$ cat src/rtl/data_memory_arbiter_pkg.sv
// Shared types and constants for the data-memory arbiter.
package data_memory_arbiter_pkg;

  typedef enum logic [1:0] {
    IDLE   = 2'd0,
    ISSUE  = 2'd1,
    RDWAIT = 2'd2
  } state_t;

  localparam logic OWNER_CPU = 1'b0;
  localparam logic OWNER_LDR = 1'b1;

endpackage

$ cat src/rtl/data_memory_arbiter_rr_arbiter2.sv
// Two-way round-robin grant between CPU and loader; load mode masks the CPU out.
module rr_arbiter2
  import data_memory_arbiter_pkg::*;
(
  input  logic load_mode,
  input  logic cpu_req,
  input  logic ldr_req,
  input  logic last_grant,
  output logic grant_valid,
  output logic grant_owner
);

  always_comb begin
    grant_valid = 1'b0;
    grant_owner = OWNER_LDR;
    if (load_mode) begin
      grant_valid = ldr_req;
      grant_owner = OWNER_LDR;
    end else if (cpu_req && ldr_req) begin
      grant_valid = 1'b1;
      grant_owner = (last_grant == OWNER_LDR) ? OWNER_CPU : OWNER_LDR;
    end else if (cpu_req) begin
      grant_valid = 1'b1;
      grant_owner = OWNER_CPU;
    end else if (ldr_req) begin
      grant_valid = 1'b1;
      grant_owner = OWNER_LDR;
    end
  end

endmodule

$ cat src/rtl/data_memory_arbiter.sv
// Shares the single-port data RAM between the CPU data path and the UART loader.
// state  | meaning
// IDLE   | arbitrate, latch the winning request
// ISSUE  | drive the RAM for one cycle; writes are acked here
// RDWAIT | RAM read data returns; reads are acked here
module data_memory_arbiter
  import data_memory_arbiter_pkg::*;
#(
  parameter int ADDR_WIDTH = 14,
  parameter int DATA_WIDTH = 32
) (
  input  logic                  iCpuClock,
  input  logic                  iCpuReset,
  input  logic                  iLoadMode,
  input  logic                  iCpuReq,
  input  logic                  iCpuWrite,
  input  logic [31:0]           iCpuAddr,
  input  logic [DATA_WIDTH-1:0] iCpuWData,
  output logic [DATA_WIDTH-1:0] oCpuRData,
  output logic                  oCpuAck,
  output logic                  oCpuStall,
  input  logic                  iLdrReq,
  input  logic                  iLdrWrite,
  input  logic [ADDR_WIDTH-1:0] iLdrAddr,
  input  logic [DATA_WIDTH-1:0] iLdrWData,
  output logic [DATA_WIDTH-1:0] oLdrRData,
  output logic                  oLdrAck,
  output logic                  oRamEn,
  output logic                  oRamWe,
  output logic [ADDR_WIDTH-1:0] oRamAddr,
  output logic [DATA_WIDTH-1:0] oRamWData,
  input  logic [DATA_WIDTH-1:0] iRamRData
);

  state_t                state, state_next;
  logic                  owner_q, write_q, last_grant;
  logic [ADDR_WIDTH-1:0] addr_q;
  logic [DATA_WIDTH-1:0] wdata_q;
  logic                  cpu_ack_q, ldr_ack_q;
  logic [DATA_WIDTH-1:0] cpu_rdata_q, ldr_rdata_q;
  logic                  grant_valid, grant_owner;
  logic                  sel_write;
  logic [ADDR_WIDTH-1:0] sel_addr;
  logic [DATA_WIDTH-1:0] sel_wdata;
  logic                  unused_cpu_addr;

  assign unused_cpu_addr = ^{iCpuAddr[31:ADDR_WIDTH+2], iCpuAddr[1:0]};

  rr_arbiter2 u_rr_arbiter2 (
    .load_mode   (iLoadMode),
    .cpu_req     (iCpuReq),
    .ldr_req     (iLdrReq),
    .last_grant  (last_grant),
    .grant_valid (grant_valid),
    .grant_owner (grant_owner)
  );

  always_comb begin
    sel_write = iCpuWrite;
    sel_addr  = iCpuAddr[ADDR_WIDTH+1:2];
    sel_wdata = iCpuWData;
    if (grant_owner == OWNER_LDR) begin
      sel_write = iLdrWrite;
      sel_addr  = iLdrAddr;
      sel_wdata = iLdrWData;
    end
  end

  always_comb begin
    state_next = state;
    oRamEn     = 1'b0;
    oRamWe     = 1'b0;
    oRamAddr   = '0;
    oRamWData  = '0;
    case (state)
      IDLE:   if (grant_valid) state_next = ISSUE;
      ISSUE: begin
        oRamEn     = 1'b1;
        oRamWe     = write_q;
        oRamAddr   = addr_q;
        oRamWData  = wdata_q;
        state_next = write_q ? IDLE : RDWAIT;
      end
      RDWAIT: state_next = IDLE;
      default: state_next = IDLE;
    endcase
  end

  always_ff @(posedge iCpuClock or negedge iCpuReset) begin
    if (!iCpuReset) begin
      state       <= IDLE;
      owner_q     <= OWNER_CPU;
      write_q     <= 1'b0;
      addr_q      <= '0;
      wdata_q     <= '0;
      last_grant  <= OWNER_LDR;
      cpu_ack_q   <= 1'b0;
      ldr_ack_q   <= 1'b0;
      cpu_rdata_q <= '0;
      ldr_rdata_q <= '0;
    end else begin
      state     <= state_next;
      cpu_ack_q <= 1'b0;
      ldr_ack_q <= 1'b0;
      if (state == IDLE && grant_valid) begin
        owner_q    <= grant_owner;
        write_q    <= sel_write;
        addr_q     <= sel_addr;
        wdata_q    <= sel_wdata;
        last_grant <= grant_owner;
        // Write acks are registered here so they appear during ISSUE.
        if (sel_write) begin
          cpu_ack_q <= (grant_owner == OWNER_CPU);
          ldr_ack_q <= (grant_owner == OWNER_LDR);
        end
      end
      if (state == ISSUE && !write_q) begin
        cpu_ack_q <= (owner_q == OWNER_CPU);
        ldr_ack_q <= (owner_q == OWNER_LDR);
      end
      if (state == RDWAIT) begin
        if (owner_q == OWNER_CPU) cpu_rdata_q <= iRamRData;
        else                      ldr_rdata_q <= iRamRData;
      end
    end
  end

  // RAM data arrives during RDWAIT; pass it through in the ack cycle, hold the register afterwards.
  assign oCpuRData = (state == RDWAIT && owner_q == OWNER_CPU) ? iRamRData : cpu_rdata_q;
  assign oLdrRData = (state == RDWAIT && owner_q == OWNER_LDR) ? iRamRData : ldr_rdata_q;
  assign oCpuAck   = cpu_ack_q;
  assign oLdrAck   = ldr_ack_q;
  assign oCpuStall = iCpuReq & ~cpu_ack_q;

endmodule
$ cat config.mk
export PLATFORM = asap7
export DESIGN_NAME = data_memory_arbiter
export DESIGN_NICKNAME = d
export VERILOG_FILES = /design/src/rtl/data_memory_arbiter_pkg.sv /design/src/rtl/data_memory_arbiter_rr_arbiter2.sv /design/src/rtl/data_memory_arbiter.sv
export SDC_FILE = /design/constraint.sdc
export NUM_CORES = 1
export LEC_CHECK = 0
export ABC_AREA = 0
export BUFFER_PORTS_ARGS = -buffer_cell BUFx2_ASAP7_75t_R
export CORE_MARGIN = 0.5
export CORE_UTILIZATION = 46
export CORNER = BC
export CTS_CLUSTER_DIAMETER = 40
export DETAILED_ROUTE_END_ITERATION = 6
export PLACE_DENSITY = 0.87
export SYNTH_ARGS = -nofsm -noshare
export SYNTH_HDL_FRONTEND = slang
export SYNTH_SLANG_ARGS = --single-unit
$ cat constraint.sdc
# times in ps, capacitances in fF
create_clock -name iCpuClock -period 360 [get_ports iCpuClock]
set_clock_uncertainty 5 [all_clocks]
set_input_delay 72 -clock iCpuClock [delete_from_list [all_inputs] [get_ports iCpuClock]]
set_output_delay 72 -clock iCpuClock [all_outputs]
set_load 0.5 [all_outputs]
==> results of run 1 <==
==> Yosys cell counts (all sizes together) (2+ instances only) <==
cell type / number / share of area [%]
OR3: 2 / 0.20
AND3: 3 / 0.30
NAND2: 3 / 0.30
NOR2: 112 / 11
AO21: 64 / 6.5
OAI21: 46 / 6.2
INV: 10 / 0.50
AO32: 2 / 0.27
AND2: 2 / 0.20
BUF: 55 / 5.0
AOI21: 47 / 6.3
DFFASRHQN: 117 / 51
OR4: 46 / 5.4
OA21: 50 / 5.9
==> worst register-to-register path: stages (launching register included) <==
cell and delay [ps]:
DFFASRHQNx1 55, INVx1 15, AND3x2 48, BUFx6f 34
NOR2x1 21, AO21x1 20
==> final timing paths <==
kind	from	end	slack, ps	depth (start not counted)
setup reg to reg	state[1]	ldr_rdata_q[4]	156	5
max in group asynchronous	iCpuReset	cpu_rdata_q[23]	222	2
setup / recovery	state[1]	oLdrRData[4]	17	6
min in group asynchronous	iCpuReset	wdata_q[21]	37	1
hold / removal	iLdrWData[18]	wdata_q[18]	20	3
hold reg to reg	owner_q	oCpuAck	42	1
==> metal layers <==
| layer | global-route usage, % | vias up |
|---|---|---|
| M1 | - | 2512 |
| M7 | 0 | - |
| M6 | 0 | 0 |
| M2 | 25.9 | 3631 |
| M5 | 3.01 | 4 |
| M3 | 21.6 | 592 |
| M4 | 4.92 | 140 |
==> registers in the layout, summed over array words and instances (netlist names) <==
| signal | cells |
|---|---|
| ldr_rdata_q | 32 |
| state | 2 |
| wdata_q | 32 |
| oLdrAck | 1 |
| oCpuAck | 1 |
| addr_q | 14 |
| last_grant | 1 |
| owner_q | 1 |
| write_q | 1 |
| cpu_rdata_q | 32 |
==> where the power goes <==
part | internal [mW] | total, mW | switching (mW) | leakage (nW)
logic | 0.558 | 1.09 | 0.529 | 36.2
clock network | 0.360 | 0.578 | 0.218 | 4.83
registers | 0.798 | 0.929 | 0.130 | 13.6
total | 1.72 | 2.59 | 0.877 | 54.6
==> cell type report <==
cell class                      count  area share [%]
Clock inverter                      9           0.682
Clock buffer                       23            3.89
Inverter                           10           0.379
Sequential cell                   117            38.4
Multi-Input combinational cell    379            32.6
Tap cell                          100            2.53
Tie cell                          117            4.43
Timing Repair Buffer              262            17.1
==> per-stage QoR <==
stage                     instances  cell area [µm²]
after floorplan                 678             91.7
after global placement          985              110
after detailed placement        985              110
after CTS                      1017              115
after global routing           1017              115
final                          1017              115
==> placed cells by master, fill, tap and decap left out <==
cell,count
NAND2x1,2
TIEHIx1,117
AND2x2,2
BUFx12,3
AO21x1,64
OA21x2,50
OR3x1,2
NAND2x2,1
NOR2x2,1
BUFx10,16
OA211x2,1
AND3x1,1
BUFx2,246
DFFASRHQNx1,117
INVx4,3
BUFx6f,7
AOI211x1,1
AO32x1,2
INVx1,10
AOI21x1,47
BUFx8,2
NOR2x1,111
INVx3,3
OAI21x1,46
BUFx3,10
BUFx4,1
AND3x2,2
OR4x1,46
INVx5,3
==> logic make-up (layout without fill, tap and decap cells) <==
family,count (synthesis),count (layout),synth area share [%]
compound gates,211,211,25.5
simple gates,168,168,17.8
flops,117,117,51.2
buf+inv,65,304,5.47
other cells,1,117,0.0505
==> flow_summary.json, run 1 <==
{
  "cp.buffers_inverters": 3,
  "crit_path_end_kind": "output pin",
  "fin_util_pct": 62.6,
  "drc": 0,
  "power_mw": 2.59,
  "slew-limit-headroom_pct": 44.0,
  "syn_avg_cell_area_um2": 0.154,
  "synth_sequential_area_ratio_pct": 51.2,
  "clk_pin_slew_ps": 13,
  "cts_resized": 0,
  "die_area_um2": 217,
  "yosysUniqueCellTypes": 20,
  "track_usage_pct": 11.2,
  "htree_levels": 4,
  "cts.sinks": 117,
  "drt_pass1_iterations": 4,
  "fillers": 964,
  "async_reset_ff_share_pct": 100,
  "rows": 50,
  "hold_viol_final": 0,
  "tightest_slew_ps": 179,
  "drive_gt1_share_pct": 38.3,
  "avgViaCountPerCell": 6.76,
  "chipWidth_um": 14.7,
  "n_antenna_cell": 0,
  "ctsRootBufferMaster": "BUFx4",
  "num_vias": 6879,
  "dp_slack_ps": 82.1,
  "crit_family": "buffers and inverters",
  "irDropWorstVdd_mv": 5.79,
  "ys_warn_count": 1,
  "cp-start-kind": "flip-flop",
  "postCtsHoldBufs": 0,
  "path_max_fanout": 28,
  "dp_hpwl_mm": 1.44,
  "status": "finished clean",
  "antenna_left": 0,
  "crit_type": "reg2out",
  "setup_violations": 0,
  "multi_input_comb_area_um2": 37.6,
  "cp.required_ps": 283,
  "place_congestion": 0.556,
  "powerDensity_mw_per_mm2": 22500,
  "whs_ps": 19.5,
  "wl_per_cell_um": 1.92,
  "io_pins": 264,
  "fmax_mhz": 2920,
  "crit_chain": "INVx1 > AND3x2 > BUFx6f > NOR2x1 > AO21x1 > BUFx2",
  "drt-total-wl_mm": 1.95,
  "grt_pass1_vias": 6536,
  "portBuffers": 245,
  "regArea_um2": 44.4,
  "netlist_area_um2": 86.6,
  "leakage_nw": 54.6,
  "synth-seq-cells": 117,
  "hp-class": "in2reg",
  "dominantRegCellSynth": "DFFASRHQNx1",
  "worst_path_largest_cell_delay_ps": 55,
  "synthToLayoutAreaGrowth_pct": 33.3,
  "initial_core_util_pct": 47.0,
  "drt-m2-wl_um": 627,
  "fin_crit_sh_pct": 95.3,
  "clock_tree.buffer_depth": 2,
  "wl_m4_um": 299,
  "cap_violations": 0,
  "drv_slew": 0,
  "gr-total-overflow": 0,
  "crit_slowest_cell": "DFFASRHQNx1",
  "insertion_delay_ps": 59,
  "tns_ps": 0,
  "first_iter_violations": 171,
  "cts_tree": "done",
  "crit_arrival_ps": 266,
  "fin_ws_ps": 17.1,
  "period_needed_ps": 343,
  "grt_pass1_wl_mm": 3.11,
  "wl_m3_um": 942,
  "rsz0062_at_grt": "false",
  "numCtsBuffers": 17,
  "fp.dieH_um": 14.7,
  "cts_setup_buffers": 0,
  "grt_start_max_net_pins": 50,
  "coreArea_um2": 184,
  "nets": 1053,
  "syn_inst": 562
}
Power figures use the tool's default switching activity.
==> run 2, diff against run 1 <==
--- a/config.mk
+++ b/config.mk
@@ -13,6 +13,7 @@
 export CTS_CLUSTER_DIAMETER = 40
 export DETAILED_ROUTE_END_ITERATION = 6
 export PLACE_DENSITY = 0.87
+export RECOVER_POWER = 50
 export SYNTH_ARGS = -nofsm -noshare
 export SYNTH_HDL_FRONTEND = slang
 export SYNTH_SLANG_ARGS = --single-unit
==> run 2 against run 1 <==
  * Via count shrank 0.42%
  * Clock-buffer cell count unchanged
  * Register-to-register slack worse by 48 ps
  * Sequential cell count unchanged
  * Total power is 0.16% lower
  * Final cell count stayed put
  * Critical endpoint unchanged
  * Largest power group unchanged
==> flow_summary.json, run 2 (synthesis gave the netlist of run 1 again) <==
{
  "status": "finished clean",
  "crit_chain": "INVx1 > AND3x2 > BUFx6f > NOR2x1 > AO21x1 > BUFx2",
  "num_vias": 6850,
  "clock_tree.buffer_depth": 2,
  "synthToLayoutAreaGrowth_pct": 32.9,
  "nets": 1053,
  "power_mw": 2.59,
  "wl_per_cell_um": 1.92,
  "irDropWorstVdd_mv": 5.78,
  "cts_resized": 0,
  "holdPathStages": 3,
  "min_from": "iLdrWData[18]",
  "crit_slowest_cell": "DFFASRHQNx1",
  "dp_hpwl_mm": 1.44,
  "cp.buffers_inverters": 3,
  "rows": 50,
  "portBuffers": 245,
  "fin_ws_ps": 17.4,
  "cp.required_ps": 283,
  "cts_setup_buffers": 0,
  "first_iter_violations": 152,
  "die_area_um2": 217,
  "period_needed_ps": 343,
  "grtUsagem4_pct": 4.92,
  "crit_family": "buffers and inverters",
  "ctsRootBufferMaster": "BUFx4",
  "fin_crit_sh_pct": 95.2,
  "cts_tree": "done",
  "rr_startpoint": "state[1]",
  "worst_path_largest_cell_delay_ps": 54,
  "use_m3_pct": 21.6,
  "slew-limit-headroom_pct": 49.3,
  "powerDensity_mw_per_mm2": 22500,
  "n_antenna_cell": 0,
  "io_pins": 264,
  "grt-busiest-layer": "M2",
  "rsz0062_at_grt": "false",
  "crit_type": "reg2out",
  "grt_pass1_vias": 6536,
  "layout_common_cells": "252 x BUFx2, 117 x DFFASRHQNx1, 117 x TIEHIx1",
  "initial_core_util_pct": 47.0,
  "htree_levels": 4,
  "grt.m2_usage_pct": 25.9,
  "numCtsBuffers": 17,
  "drt_pass1_iterations": 4,
  "cp-start-kind": "flip-flop",
  "gr-total-overflow": 0,
  "grt_start_max_net_pins": 50,
  "coreArea_um2": 184,
  "rrSetupSlack_ps": 108,
  "cap_violations": 0,
  "path_max_fanout": 28,
  "tns_ps": 0,
  "critical_path_depth": 6,
  "hp-class": "in2reg",
  "drc": 0,
  "crit_arrival_ps": 266,
  "clk_pin_slew_ps": 13,
  "antenna_left": 0,
  "r2r-end": "oCpuAck",
  "track_usage_pct": 11.2,
  "setup_violations": 0,
  "drt-total-wl_mm": 1.95,
  "hold_viol_final": 0,
  "crit_path_end_kind": "output pin",
  "dp_slack_ps": 82.1,
  "avgViaCountPerCell": 6.74,
  "place_congestion": 0.556,
  "startpoint": "state[1]",
  "fp.dieH_um": 14.7,
  "drv_slew": 0,
  "ff2ff_path_depth": 4,
  "drive_gt1_share_pct": 38.2,
  "grt_pass1_wl_mm": 3.11,
  "cts.sinks": 117,
  "leakage_nw": 54.3,
  "postCtsHoldBufs": 0,
  "mostFrequentLayoutCell": "BUFx2",
  "tightest_slew_ps": 162,
  "fmax_mhz": 2920,
  "hold_end": "wdata_q[18]",
  "chipWidth_um": 14.7,
  "insertion_delay_ps": 59,
  "reg.largest.list": "cpu_rdata_q (32), ldr_rdata_q (32), wdata_q (32)"
}
run 2: report_power, final:
group	total (mW)	internal, mW	switching, mW
sequential	0.928	0.798	0.130
combinational	1.08	0.555	0.528
clock	0.579	0.360	0.218
run 2: worst max-delay path by stage:
stage                                to  slack (ps)
after CTS                  oLdrRData[4]          18
after detailed placement   oLdrRData[4]          82
after global routing       oLdrRData[1]           7
after global placement     oLdrRData[1]          83
after floorplan           oCpuRData[10]         134
final                      oLdrRData[4]          17
run 2: metal layers:
layer | routed length, µm | vias up
M7 | 0 | -
M6 | 0 | 0
M5 | 81 | 0
M4 | 295 | 138
M3 | 940 | 571
M2 | 637 | 3629
M1 | - | 2512
run 2: worst min-delay path, stage by stage:
cell     delay [ps]
BUFx2            11
OAI21x1           9
AOI21x1           6
run 2: through the flow:
stage	instances	utilization [%]	hold slack, ps	instance area, µm²
5_1_grt	1017	62.4	16.0	115
3_5_place_dp	985	59.7	45.2	110
2_1_floorplan	678	-	40.4	91.7
3_3_place_gp	985	59.7	44.1	110
6_report	1017	62.4	19.6	115
4_1_cts	1017	62.6	19.1	115
run 2: cell type report:
cell class / instances / area (µm²)
clock buffer: 23 / 4.49
multi-input combinational: 379 / 37.5
tap: 100 / 2.92
tie: 117 / 5.12
timing repair buffer: 262 / 19.5
clock inverter: 9 / 0.787
fill: 968 / 69.3
inverter: 10 / 0.437
sequential: 117 / 44.4
==> run 3, diff against run 2 <==
==> constraint.sdc (replaced) <==
# times in ps, capacitances in fF
create_clock -name iCpuClock -period 360 [get_ports iCpuClock]
set_clock_uncertainty 5 [all_clocks]
set_input_delay 36 -clock iCpuClock [delete_from_list [all_inputs] [get_ports iCpuClock]]
set_output_delay 36 -clock iCpuClock [all_outputs]
set_load 0.5 [all_outputs]
==> run 3 against run 2 <==
  * Die area is the same
  * Cell area grew 10%
  * First-iteration DRC count grew 21%
  * Register-to-register slack gained 2 ps
  * Total power grew 1.2%
==> flow_summary.json, run 3 (synthesis gave the netlist of run 1 again) <==
{
  "cap_violations": 0,
  "first_iter_violations": 184,
  "drc": 0,
  "rr_startpoint": "state[1]",
  "tns_ps": 0,
  "grt_pass1_wl_mm": 3.47,
  "htree_levels": 4,
  "fmax_mhz": 3100,
  "rows": 50,
  "fin_cells": 1176,
  "startpoint": "state[1]",
  "insertion_delay_ps": 60,
  "dp_hpwl_mm": 1.40,
  "layout_common_cells": "414 x BUFx2, 117 x DFFASRHQNx1, 117 x TIEHIx1",
  "fp.dieH_um": 14.7,
  "drive_gt1_share_pct": 47.3,
  "wl_m3_mm": 1.09,
  "cts_setup_buffers": 0,
  "placed_cell_area_um2": 110,
  "dp.cells": 981,
  "r2r-end": "oCpuAck",
  "crit_type": "reg2out",
  "period_needed_ps": 322,
  "whs_ps": 4.20,
  "tightest_slew_ps": 162,
  "track_usage_pct": 12.5,
  "drt-m2-wl_um": 686,
  "crit_path_end_kind": "output pin",
  "final_cell_area_um2": 127,
  "numCtsBuffers": 17,
  "gr-total-overflow": 0,
  "grt_pass1_vias": 7332,
  "ff2ff_path_depth": 4,
  "cp-start-kind": "flip-flop",
  "leakage_nw": 60.9,
  "clk_pin_slew_ps": 11,
  "nets": 1212,
  "clock_tree.buffer_depth": 2,
  "irDropWorstVdd_mv": 5.70,
  "coreArea_um2": 184,
  "ctsRootBufferMaster": "BUFx4",
  "endpoint": "oLdrRData[2]",
  "fin_crit_sh_pct": 89.5,
  "rrSetupSlack_ps": 110,
  "status": "finished clean",
  "setup_violations": 0,
  "mostFrequentLayoutCell": "BUFx2",
  "drv_slew": 0,
  "wl_per_cell_um": 1.88,
  "place_congestion": 0.558,
  "initial_core_util_pct": 47.0,
  "crit_arrival_ps": 281,
  "hp-class": "in2async",
  "reg.largest.list": "cpu_rdata_q (32), ldr_rdata_q (32), wdata_q (32)",
  "die_area_um2": 217,
  "n_antenna_cell": 0,
  "avgViaCountPerCell": 6.58,
  "portBuffers": 245,
  "antenna_left": 0,
  "cts.sinks": 117,
  "rsz0062_at_grt": "false",
  "cp.required_ps": 319,
  "io_pins": 264,
  "powerDensity_mw_per_mm2": 20700,
  "synthToLayoutAreaGrowth_pct": 46.2,
  "grt_start_max_net_pins": 53,
  "drt-total-wl_mm": 2.21,
  "path_max_fanout": 52,
  "chipWidth_um": 14.7,
  "num_vias": 7735,
  "cts_tree": "done",
  "drt_pass1_iterations": 3,
  "wl_m4_um": 320,
  "hold_viol_final": 0,
  "slew-limit-headroom_pct": 49.4
}
-- run 3: changes by cell type in the layout (fill, tap and decap cells not counted) --
cell / previous run / this run
BUFx2: 252 / 414
BUFx3: 7 / 3
INVx5: 3 / 5
BUFx12: 3 / 2
BUFx8: 2 / 1
CKINVDCx5p33: 0 / 1
-- run 3: worst min-delay path by stage --
stage,start,to,depth (start not counted)
6_report,iCpuReset,wdata_q[20],2
2_1_floorplan,iCpuReset,last_grant,0
4_1_cts,iRamRData[11],cpu_rdata_q[11],3
3_5_place_dp,owner_q,oCpuAck,1
5_1_grt,iLdrWrite,write_q,4
3_3_place_gp,owner_q,oCpuAck,1
-- run 3: per-layer routing --
layer	GRT usage (%)	up-vias	share of wire, %
M1	-	2830	-
M2	27.9	4051	31
M3	25.1	701	49
M4	4.75	151	14
M5	4.01	2	5.0
M6	0	0	0.045
M7	0	-	0
-- run 3: metrics by stage --
| step | worst slack (ps) | total power, mW | utilization [%] |
|---|---|---|---|
| after CTS | 49.5 | 2.62 | 68.7 |
| after detailed placement | 114 | 2.02 | 59.5 |
| after floorplan | 170 | 1.66 | - |
| after global routing | 32.2 | 2.71 | 68.7 |
| final | 37.9 | 2.62 | 68.7 |
| after global placement | 115 | 2.01 | 59.5 |
-- run 3: worst max-delay path, cell delays in order, from the launching register on --
cell and delay, ps:
DFFASRHQNx1 54, INVx1 15, AND3x2 41, BUFx6f 33
NOR2x1 15, AO21x1 21, BUFx2 15
-- run 3: where the power goes --
part	internal (mW)	switching, mW	total (mW)	leakage [nW]
clock network	0.333	0.229	0.561	4.66
registers	0.798	0.131	0.929	13.6
logic	0.585	0.547	1.13	42.6
total	1.72	0.906	2.62	60.9
-- run 3: repair_timing --
action | CTS | global route
resized for setup | 0 | 0
hold buffers | 159 | 4
hold endpoints to repair | 124 | 5
-- run 3: layout make-up --
| class | count | area [µm²] |
|---|---|---|
| fill | 822 | 57.7 |
| sequential | 117 | 44.4 |
| multi-input combinational | 379 | 37.5 |
| timing repair buffer | 421 | 31.0 |
| tie | 117 | 5.12 |
| clock buffer | 20 | 4.01 |
| tap | 100 | 2.92 |
| clock inverter | 12 | 1.31 |
| inverter | 10 | 0.437 |
